===== config.mk =====
export PLATFORM = ihp-sg13g2
export DESIGN_NAME = led_walk_ctrl
export DESIGN_NICKNAME = d
export VERILOG_FILES = /design/src/rtl/led_walk_ctrl_pkg.sv /design/src/rtl/led_step_timer.sv /design/src/rtl/led_walk_ctrl.sv
export SDC_FILE = /design/constraint.sdc
export NUM_CORES = 1
export LEC_CHECK = 0
export BUFFER_PORTS_ARGS = -buffer_cell sg13g2_buf_2
export CELL_PAD_IN_SITES_DETAIL_PLACEMENT = 1
export CELL_PAD_IN_SITES_GLOBAL_PLACEMENT = 1
export CORE_MARGIN = 24
export CORE_UTILIZATION = 36
export CTS_BUF_LIST = sg13g2_buf_4
export DETAILED_ROUTE_END_ITERATION = 16
export PLACE_DENSITY_LB_ADDON = 0.1
export SYNTH_ARGS = -nofsm -noshare
export SYNTH_HDL_FRONTEND = slang
export SYNTH_HIERARCHICAL = 1
export SYNTH_SLANG_ARGS = --single-unit

===== constraint.sdc =====
create_clock -name i_clk -period 2.8 [get_ports i_clk]
set_clock_uncertainty 0.1 [all_clocks]
set_input_delay 0.14 -clock i_clk [delete_from_list [all_inputs] [get_ports i_clk]]
set_output_delay 0.14 -clock i_clk [all_outputs]
set_load 0.005 [all_outputs]

===== src/rtl/led_walk_ctrl_pkg.sv =====
// Shared encodings for the LED walk sequencer: pattern modes, FSM states and default bar width.
package led_walk_ctrl_pkg;

  localparam int unsigned DEFAULT_WIDTH = 8;

  typedef enum logic [1:0] {
    ModeBounce = 2'd0,
    ModeRotate = 2'd1,
    ModeFill   = 2'd2,
    ModeRotAlt = 2'd3
  } mode_e;

  typedef enum logic [1:0] {
    StIdle = 2'd0,
    StRun  = 2'd1,
    StDone = 2'd2
  } state_e;

endpackage


===== src/rtl/led_step_timer.sv =====
// Step prescaler: latches the period on load, then strobes step_o once every div+1 enabled cycles.
module led_step_timer #(
  parameter int unsigned DIV_W = 16
) (
  input  logic             clk_i,
  input  logic             rst_ni,
  input  logic             load_i,
  input  logic             en_i,
  input  logic [DIV_W-1:0] div_i,
  output logic             step_o
);

  logic [DIV_W-1:0] reload_q, reload_d;
  logic [DIV_W-1:0] cnt_q, cnt_d;

  always_comb begin
    reload_d = reload_q;
    cnt_d    = cnt_q;
    step_o   = 1'b0;
    if (load_i) begin
      reload_d = div_i;
      cnt_d    = div_i;
    end else if (en_i) begin
      if (cnt_q == '0) begin
        step_o = 1'b1;
        cnt_d  = reload_q;
      end else begin
        cnt_d = cnt_q - 1'b1;
      end
    end
  end

  always_ff @(posedge clk_i or negedge rst_ni) begin
    if (!rst_ni) begin
      reload_q <= '0;
      cnt_q    <= '0;
    end else begin
      reload_q <= reload_d;
      cnt_q    <= cnt_d;
    end
  end

endmodule


===== src/rtl/led_walk_ctrl.sv =====
// LED bar sequencer: walks a bounce/rotate/fill pattern at a programmed rate for a number of
// passes or until stopped; all outputs registered.
module led_walk_ctrl
  import led_walk_ctrl_pkg::*;
#(
  parameter int unsigned WIDTH  = DEFAULT_WIDTH,
  parameter int unsigned DIV_W  = 16,
  parameter int unsigned PASS_W = 4
) (
  input  logic              i_clk,
  input  logic              i_reset_n,
  input  logic              i_start,
  input  logic              i_stop,
  input  logic [1:0]        i_mode,
  input  logic [DIV_W-1:0]  i_div,
  input  logic [PASS_W-1:0] i_passes,
  output logic [WIDTH-1:0]  o_led,
  output logic              o_busy,
  output logic              o_done
);

  localparam int unsigned PosW = $clog2(WIDTH);
  localparam logic [PosW-1:0] PosMax = PosW'(WIDTH - 1);

  state_e            state_q, state_d;
  mode_e             mode_q, mode_d;
  logic [PosW-1:0]   pos_q, pos_d, pos_step;
  logic              dir_q, dir_d, dir_step;
  logic [PASS_W-1:0] passes_q, passes_d;
  logic [PASS_W-1:0] left_q, left_d;
  logic [WIDTH-1:0]  led_q, led_d;
  logic              busy_q, busy_d;
  logic              done_q, done_d;
  logic              load, step;

  assign load = (state_q == StIdle) && i_start;

  led_step_timer #(
    .DIV_W (DIV_W)
  ) u_step_timer (
    .clk_i  (i_clk),
    .rst_ni (i_reset_n),
    .load_i (load),
    .en_i   (state_q == StRun),
    .div_i  (i_div),
    .step_o (step)
  );

  // Position after one step; a step that lands on 0 marks the end of a pass.
  always_comb begin
    pos_step = pos_q + 1'b1;
    dir_step = dir_q;
    if (mode_q == ModeBounce) begin
      if (dir_q || (pos_q == PosMax)) begin
        pos_step = pos_q - 1'b1;
        dir_step = 1'b1;
      end
      if (pos_step == '0) dir_step = 1'b0;
    end else if (pos_q == PosMax) begin
      pos_step = '0;
    end
  end

  always_comb begin
    state_d  = state_q;
    mode_d   = mode_q;
    pos_d    = pos_q;
    dir_d    = dir_q;
    passes_d = passes_q;
    left_d   = left_q;
    led_d    = '0;
    busy_d   = 1'b0;
    done_d   = 1'b0;

    unique case (state_q)
      StIdle: begin
        if (i_start) begin
          mode_d   = mode_e'(i_mode);
          passes_d = i_passes;
          left_d   = i_passes;
          pos_d    = '0;
          dir_d    = 1'b0;
          state_d  = StRun;
        end
      end
      StRun: begin
        if (i_stop) begin
          state_d = StDone;
        end else if (step) begin
          pos_d = pos_step;
          dir_d = dir_step;
          if ((pos_step == '0) && (passes_q != '0)) begin
            left_d = left_q - 1'b1;
            if (left_q == PASS_W'(1)) state_d = StDone;
          end
        end
      end
      StDone:  state_d = StIdle;
      default: state_d = StIdle;
    endcase

    // Outputs are decoded from next state so they line up with the registered state.
    if (state_d == StRun) begin
      busy_d = 1'b1;
      for (int i = 0; i < int'(WIDTH); i++) begin
        if (mode_d == ModeFill) led_d[i] = (i <= int'(pos_d));
        else                    led_d[i] = (i == int'(pos_d));
      end
    end
    done_d = (state_d == StDone);
  end

  always_ff @(posedge i_clk or negedge i_reset_n) begin
    if (!i_reset_n) begin
      state_q  <= StIdle;
      mode_q   <= ModeBounce;
      pos_q    <= '0;
      dir_q    <= 1'b0;
      passes_q <= '0;
      left_q   <= '0;
      led_q    <= '0;
      busy_q   <= 1'b0;
      done_q   <= 1'b0;
    end else begin
      state_q  <= state_d;
      mode_q   <= mode_d;
      pos_q    <= pos_d;
      dir_q    <= dir_d;
      passes_q <= passes_d;
      left_q   <= left_d;
      led_q    <= led_d;
      busy_q   <= busy_d;
      done_q   <= done_d;
    end
  end

  assign o_led  = led_q;
  assign o_busy = busy_q;
  assign o_done = done_q;

endmodule


==> flow_summary.ini, run 1 <==
[clock_network]
root_buffer = buf_4
postCtsHoldBufs = 20
post-cts-setup-buffers = 0
post_cts_resized = 0
tritoncts = built
cts_sinks = 56
cts_made_buffers = 9
clk_latency_ns = 0.24
clk_pin_slew_ns = 0.05
clockBufferDepth = 2
cts_htree_levels = 3

[place]
routabilityCongestion = 0.508
pre_cts_ws_ns = 0.488
placedCellCount = 370
hpwl_um = 8680
dpl_cell_area_um2 = 5790
numPortBuffers = 35

[drt]
wl_per_cell_um = 28.0
drtIter0Drc = 138
wl_metal4_um = 147
wl_metal3_um = 4850
drtAntennaViolNets = 0
routed_wirelength_um = 11300
drc = 0
wl_metal2_um = 6240
drt_pass1_iterations = 4
vias = 2634
viasPerCell = 6.55

[setup_path]
crit_arrival_ns = 2.32
start_kind = flop
worstPathRequired_ns = 2.82
crit_type = reg2reg
cp-end-kind = flop
max_stage_delay_ns = 0.30
critPathMaxFanout = 7
slowest_stage = or4_1
crit_chain = or4_1 > nor3_2 > nand3_1 > nor4_1 > nor2b_2 > mux2_1 > and2_1 > a21oi_1 > inv_1 > o21ai_1 > and3_1

[power_and_ir_drop]
p_per_area_nw_per_um2 = 425
p_leak_nw = 501
p_total_mw = 2.68
irDropWorstVdd_uv = 5450

[global_routing]
grt.total_usage_pct = 5.42
gr-total-overflow = 0
grt_max_degree = 9
grt_pass1_vias = 2834
grt_antenna_before_repair = 0
grt_pass1_wl_um = 18100

[sta]
finalHoldViolations = 0
tns_ns = 0
drv_fanout = 0
finalWorstSetupSlack_ns = 0.496
fin_crit_sh_pct = 82.3
slew_violations = 0
rsz0062_at_grt = no
setup_violations = 0
max_slew_margin_pct = 79.2
timing.fmax_mhz = 434
fin_hold_ws_ns = 0.0346
fin_crit_ns = 2.30
worstMarginPinSlew_ns = 0.522

[logic_synthesis]
yosys.area.top_type_share_pct = 50.5
yosysWarnings = 4
ys.flop_type = dfrbpq_1
synth_fp_nets = 351
synth_top_area_cell = dfrbpq_1
syn_area_um2 = 5430
yosysSeqAreaShare_pct = 50.5
yosysUniqueCellTypes = 34
syn_area_per_cell_um2 = 16.7
ys_ff_latch = 56
synth_commonest_cells = 56 x dfrbpq_1, 39 x o21ai_1, 38 x nor2_1, 21 x mux2_1, 21 x nand2_1
syn_inst = 325
synthTopCellsByArea = dfrbpq_1 51%, mux2_1 7.0%, o21ai_1 6.5%
synth.most_common_cell = dfrbpq_1

[finish]
drive_gt1_share_pct = 12.7
fin_cells = 402
n_antenna_cell = 0
layout.nets = 430
post-route-util_pct = 43.9
area.growth.synth_to_final_pct = 15.9
stdcell_area_um2 = 6300

[floorplan]
dieArea_um2 = 29200
row_count = 31
die_x_um = 171
tap_cells = 0
initial_core_util_pct = 37.9
pin_count = 36
die_y_um = 171
core-area_um2 = 14300

[worst_hold_path]
min_path_type = in2async

[run_status]
status = finished, final reports clean

[job]
cap_viol_max_count = 0
-- final timing paths --
kind | from | endpoint | slack (ns) | cells after the start
max reg2reg | u_step_timer/cnt_q[0]$_DFFE_PN0P_ | o_led[2]$_DFF_PN0_ | 0.50 | 11
min reg2reg | u_step_timer/reload_q[15]$_DFFE_PN0P_ | u_step_timer/reload_q[15]$_DFFE_PN0P_ | 0.21 | 2
min | i_reset_n | u_step_timer/reload_q[2]$_DFFE_PN0P_ | 0.03 | 1
min in group i_clk | u_step_timer/reload_q[15]$_DFFE_PN0P_ | u_step_timer/reload_q[15]$_DFFE_PN0P_ | 0.21 | 2
max | u_step_timer/cnt_q[0]$_DFFE_PN0P_ | o_led[2]$_DFF_PN0_ | 0.50 | 11
max in group asynchronous | i_reset_n | u_step_timer/reload_q[6]$_DFFE_PN0P_ | 1.86 | 4
-- power breakdown --
group          total (mW)  switching, mW  internal, mW
logic               0.705          0.382         0.322
clock network       0.285          0.166         0.119
registers            1.69          0.175          1.51
total                2.68          0.723          1.96
-- worst max-delay path, delay by kind of cell, from the launching register on --
| kind | cells | cell delay (ns) |
|---|---|---|
| compound gates | 2 | 0.28 |
| buf+inv | 1 | 0.14 |
| flops | 1 | 0.23 |
| mux | 1 | 0.18 |
| simple gates | 7 | 1.25 |
-- layer usage --
metal	vias up	share of wire, %	global-route usage, %
Metal1	1361	-	-
Metal4	2	1.3	0
Metal5	-	0.18	0
Metal3	28	43	8.35
Metal2	1243	55	13.9
-- placed cells by master (no fill, tap or decap), types with 5 or more instances in the layout --
master,count
nand3_1,10
nor4_1,7
and2_1,7
nor2_1,38
nand2b_1,9
a22oi_1,19
inv_1,17
dfrbpq_1,56
nand2_1,21
buf_2,35
o21ai_1,39
nor3_1,7
a221oi_1,6
a21oi_1,17
a21o_1,7
mux2_1,21
xnor2_1,5
buf_1,21
dlygate4sd3_1,23
buf_4,9
-- flip-flops by register name, summed over array words and instances, names as in the netlist --
name / cells
state_q: 1
u_step_timer/cnt_q: 16
o_done: 1
pos_q: 3
passes_q: 4
o_led: 8
mode_q: 2
left_q: 4
dir_q: 1
u_step_timer/reload_q: 16
-- cell type report --
cell class / instances / area [µm²]
fillers: 992 / 8050
flip-flops and latches: 56 / 2740
multi-input cells: 239 / 2470
repair buffers: 79 / 846
clock buffers: 9 / 131
inverters: 19 / 111
-- kinds of logic after synthesis --
group                     share of synthesized area (%)
DFF                                                50.5
muxes                                              7.01
xor gates and xnor gates                           2.14
AOI/OAI and AO/OA                                  16.4
and+or+nand+nor                                    19.9
buffers and inverters                              4.08
Power figures use the tool's default switching activity.
==> run 2, diff against run 1 <==
clock period = 2.12 ns   (was 2.8 ns; I/O delays follow)
==> flow_summary.ini, run 2 (same netlist as run 1, synthesis figures left out) <==
[power_and_ir_drop]
p_leak_nw = 489
p_per_area_nw_per_um2 = 556
irDropWorstVdd_uv = 4270
p_total_mw = 3.60

[setup_path]
crit_arrival_ns = 2.03
cp-startpoint = u_step_timer/cnt_q[11]$_DFFE_PN0P_
rrSetupSlack_ns = 0.11
cp-end-kind = flop
worstRegToRegCells = 10
start_kind = flop
crit_type = reg2reg
r2r_start = u_step_timer/cnt_q[11]$_DFFE_PN0P_
worstPathRequired_ns = 2.14
critPathMaxFanout = 4

[worst_hold_path]
min_from = i_start
min_path_type = in2reg
hold_depth = 4

[sta]
timing.fmax_mhz = 498
slew_violations = 0
fin_crit_ns = 2.01
max_slew_margin_pct = 78.6
finalWorstSetupSlack_ns = 0.110
setup_violations = 0
drv_fanout = 0
finalHoldViolations = 0
fin_crit_sh_pct = 94.8
tns_ns = 0
worstMarginPinSlew_ns = 0.535

[finish]
final_cell_mix = 56 x dfrbpq_1, 39 x o21ai_1, 39 x buf_1, 38 x nor2_1, 35 x buf_2
stdcell_area_um2 = 6480
layout_commonest_cell = dfrbpq_1
n_antenna_cell = 0
area.growth.synth_to_final_pct = 19.2
drive_gt1_share_pct = 12.8
layout.nets = 449

[place]
numPortBuffers = 35
hpwl_um = 8910
routabilityCongestion = 0.500
pre_cts_ws_ns = -0.00661
dpl_cell_area_um2 = 5910

[global_routing]
grt_antenna_before_repair = 0
grt_pass1_vias = 2956
grt.total_usage_pct = 5.55
gr-total-overflow = 0
grt_max_degree = 9
grt_pass1_wl_um = 18600

[job]
cap_viol_max_count = 0

[drt]
drt_pass1_iterations = 4
drc = 0
routed_wirelength_um = 11500
vias = 2627
wl_per_cell_um = 27.4
drtAntennaViolNets = 0
viasPerCell = 6.24
drtIter0Drc = 103

[floorplan]
tap_cells = 0
die_x_um = 171
core-area_um2 = 14300
dieArea_um2 = 29200
row_count = 31
pin_count = 36
initial_core_util_pct = 37.9
die_y_um = 171

[clock_network]
clk_pin_slew_ns = 0.05
root_buffer = buf_4
tritoncts = built
cts_made_buffers = 9
clk_latency_ns = 0.24
cts_sinks = 56
clockBufferDepth = 2
cts_htree_levels = 3

[run_status]
status = finished, final reports clean
[run 2: cell types whose count changed in the layout (fill, tap and decap cells not counted), sizes merged]
cell | before | now
dlygate4sd3 | 23 | 24
buf | 65 | 83
[run 2: per-stage QoR]
step           utilization, %  hold slack, ns  cells
6_report                 45.2           0.165    421
5_1_grt                  45.2           0.182    421
4_1_cts                  45.0           0.155    420
3_5_place_dp             41.2           0.186    387
3_3_place_gp             41.2           0.186    387
2_1_floorplan               -           0.101    325
[run 2: cell type report]
cell class / count / area (µm²)
clock buffer: 9 / 131
inverter: 19 / 111
fill: 988 / 7870
timing repair buffer: 98 / 992
multi-input combinational: 239 / 2500
sequential: 56 / 2740
[run 2: path summary, 6_finish.rpt]
path | to
max reg2reg | o_led[3]$_DFF_PN0_
min | pos_q[0]$_DFF_PN0_
min reg2reg | u_step_timer/reload_q[11]$_DFFE_PN0P_
min in group asynchronous | u_step_timer/reload_q[2]$_DFFE_PN0P_
max | o_led[3]$_DFF_PN0_
max in group asynchronous | passes_q[3]$_DFFE_PN0P_
[run 2: what timing repair did]
action	4_1_cts	5_1_grt
hold endpoints to repair	43	0
hold buffers	24	0
setup endpoints to repair	1	7
pin swaps	0	2
setup buffers	0	1
gates resized for setup	1	2
[run 2: worst max-delay path, stage by stage, from the launching register on]
cell and delay (ns):
dfrbpq_1 0.21, or2_1 0.15, nor4_2 0.15, nand3_1 0.19, nor4_2 0.18, nor2b_2 0.19, and2_1 0.15, nand3_1 0.12
a22oi_1 0.17, mux2_1 0.20, and3_1 0.08
[run 2: per-layer routing]
layer   wire length [µm]  share of wire (%)  up-vias  track usage (%)
Metal1                 -                  -     1395                -
Metal4               139                1.2        0           0.0155
Metal5                 0                  0        -                0
Metal3              4850                 42       34             8.57
Metal2              6520                 57     1198             14.2
[run 2: power breakdown]
group          total (mW)  internal (mW)  switching [mW]
Combinational        1.01          0.457           0.552
Sequential           2.21           2.00           0.212
Clock               0.380          0.157           0.222
==> run 3, diff against run 2 <==
ABC_AREA = 1   (was unset)
clock period = 2.3 ns   (was 2.12 ns; I/O delays follow)
==> flow_summary.ini, run 3 <==
[run_status]
status = finished with violations
violations = setup timing

[setup_path]
reg2reg_to = u_step_timer/cnt_q[2]$_DFFE_PN0P_
cp-startpoint = u_step_timer/cnt_q[1]$_DFFE_PN0P_
worstPathRequired_ns = 2.32
cp-end-kind = flop
rrSetupSlack_ns = -0.05
worstRegToRegCells = 27
crit_type = reg2reg
r2r_start = u_step_timer/cnt_q[1]$_DFFE_PN0P_
crit_arrival_ns = 2.37
start_kind = flop
cp-endpoint = u_step_timer/cnt_q[2]$_DFFE_PN0P_
critPathMaxFanout = 3

[clock_network]
clk_pin_slew_ns = 0.05
clk_latency_ns = 0.24
tritoncts = built
cts_made_buffers = 9
cts_sinks = 56
root_buffer = buf_4
clockBufferDepth = 2
cts_htree_levels = 3

[drt]
vias = 2798
drc = 0
drtAntennaViolNets = 0
routed_wirelength_um = 11400
wl_per_cell_um = 23.3
viasPerCell = 5.71
drtIter0Drc = 129
drt_pass1_iterations = 4

[finish]
layout_commonest_cell = nand2_1
post-route-util_pct = 46.0
n_antenna_cell = 0
area.growth.synth_to_final_pct = 22.5
final_cell_mix = 78 x nand2_1, 66 x buf_1, 54 x dfrbpq_1, 50 x inv_1, 38 x buf_2
drive_gt1_share_pct = 14.7
layout.nets = 518

[floorplan]
tap_cells = 0
core-area_um2 = 14300
pin_count = 36
die_x_um = 170
initial_core_util_pct = 37.6
row_count = 31
die_y_um = 170
dieArea_um2 = 28900

[sta]
worstMarginPinSlew_ns = 0.383
fin_crit_ns = 2.35
tns_ns = -0.0948
fin_crit_sh_pct = 102
rsz0062_at_grt = yes
finalHoldViolations = 0
finalWorstSetupSlack_ns = -0.0500
slew_violations = 0
setup_violations = 2
timing.fmax_mhz = 426
fin_hold_ws_ns = 0.0243
max_slew_margin_pct = 84.7
drv_fanout = 0

[logic_synthesis]
yosys.area.top_type_share_pct = 51.1
synth_top_area_cell = dfrbpq_1
synth_fp_nets = 395
yosys.area_share.simple_pct = 24.9
synthMuxAreaShare_pct = 0.676
syn_inst = 369
ys.flop_type = dfrbpq_1
yosysSeqAreaShare_pct = 51.1
yosysUniqueCellTypes = 25
syn_area_um2 = 5370
synth-compound-area-share_pct = 12.9
synth_commonest_cells = 80 x nand2_1, 56 x dfrbpq_1, 52 x inv_1, 30 x o21ai_1
syn_area_per_cell_um2 = 14.5
ys_ff_latch = 56
yosysWarnings = 4
synth_xor_area_share_pct = 1.89
synth_comb_area_leader = simple AND/OR/NAND/NOR gates
synth.most_common_cell = nand2_1
synthTopCellsByArea = dfrbpq_1 51%, nand2_1 11%, inv_1 5.3%

[worst_hold_path]
min_path_type = in2async

[place]
hpwl_um = 8150
routabilityCongestion = 0.482
numPortBuffers = 35

[global_routing]
grt_antenna_before_repair = 0
grt_max_degree = 9
grt.total_usage_pct = 5.25
grt_pass1_wl_um = 17600
gr-total-overflow = 0
grt_pass1_vias = 2859

[power_and_ir_drop]
p_leak_nw = 464
irDropWorstVdd_uv = 6020
p_per_area_nw_per_um2 = 518

[job]
cap_viol_max_count = 0
==> run 3: metal layers <==
metal | global-route usage (%) | routed length, µm | part of all wire [%] | up-vias
Metal1 | - | - | - | 1481
Metal2 | 13.1 | 6330 | 56 | 1284
Metal3 | 8.38 | 4900 | 43 | 33
Metal4 | 0.0156 | 174 | 1.5 | 0
Metal5 | 0 | 0 | 0 | -
==> run 3: area by class of cell <==
cell class | instances | area (µm²)
clock buffers | 9 | 131
inverters | 55 | 308
multi-input cells | 244 | 2200
fillers | 1043 | 7710
repair buffers | 126 | 1180
flip-flops and latches | 56 | 2750
==> run 3: logic make-up after synthesis <==
family                 after synthesis
AND/OR/NAND/NOR                    164
AO/OA/AOI/OAI                       71
buffers and inverters               69
flip-flops                          56
XOR/XNOR                             7
multiplexers                         2
==> run 3: worst min path at each step <==
| stage | startpoint | end | slack (ns) | cells after the start |
|---|---|---|---|---|
| after floorplan | i_reset_n | dir_q$_DFFE_PN0P_ | 0.11 | 0 |
| after global placement | passes_q[1]$_DFFE_PN0P_ | passes_q[1]$_DFFE_PN0P_ | 0.18 | 2 |
| after detailed placement | passes_q[1]$_DFFE_PN0P_ | passes_q[1]$_DFFE_PN0P_ | 0.18 | 2 |
| after CTS | i_reset_n | state_q[0]$_DFF_PN0_ | 0.02 | 1 |
| after global routing | i_reset_n | pos_q[2]$_DFF_PN0_ | 0.008 | 1 |
| final | i_reset_n | state_q[0]$_DFF_PN0_ | 0.02 | 1 |
==> run 3: worst max-delay path, stage by stage (launching register included) <==
cell and delay (ns):
dfrbpq_2 0.20, nor2_2 0.08, buf_1 0.08, buf_1 0.08
buf_1 0.08, buf_1 0.08, buf_1 0.06, buf_1 0.07
buf_1 0.07, buf_1 0.09, buf_1 0.08, buf_1 0.06
buf_1 0.06, buf_1 0.06, buf_1 0.07, buf_1 0.06
buf_1 0.06, buf_1 0.07, buf_1 0.08, buf_1 0.08
buf_1 0.07, buf_1 0.06, buf_1 0.06, buf_1 0.08
nand2_1 0.09, a21oi_1 0.10, nand2_1 0.07, nand2_1 0.04
==> run 3: power breakdown <==
part | switching (mW) | total [mW] | internal, mW
Combinational | 0.618 | 1.05 | 0.429
Sequential | 0.156 | 2.01 | 1.85
Clock | 0.211 | 0.356 | 0.145
Total | 0.984 | 3.41 | 2.42
==> run 3: through the flow <==
stage	instance area [µm²]	instances	setup WS (ns)	power, mW
floorplan	5370	369	0.269	2.63
global placement	5740	419	0.115	2.87
detailed placement	5740	419	0.0406	2.89
CTS	6250	451	0.0439	3.28
global route	6570	490	-0.244	3.64
finish	6570	490	-0.0500	3.41
==> run 3: what timing repair did <==
action	4_1_cts	5_1_grt
gates resized for setup	1	11
setup buffers	1	39
hold buffers	22	0
setup endpoints to repair	1	13
pin swaps	1	13
endpoints found under the hold margin	36	0
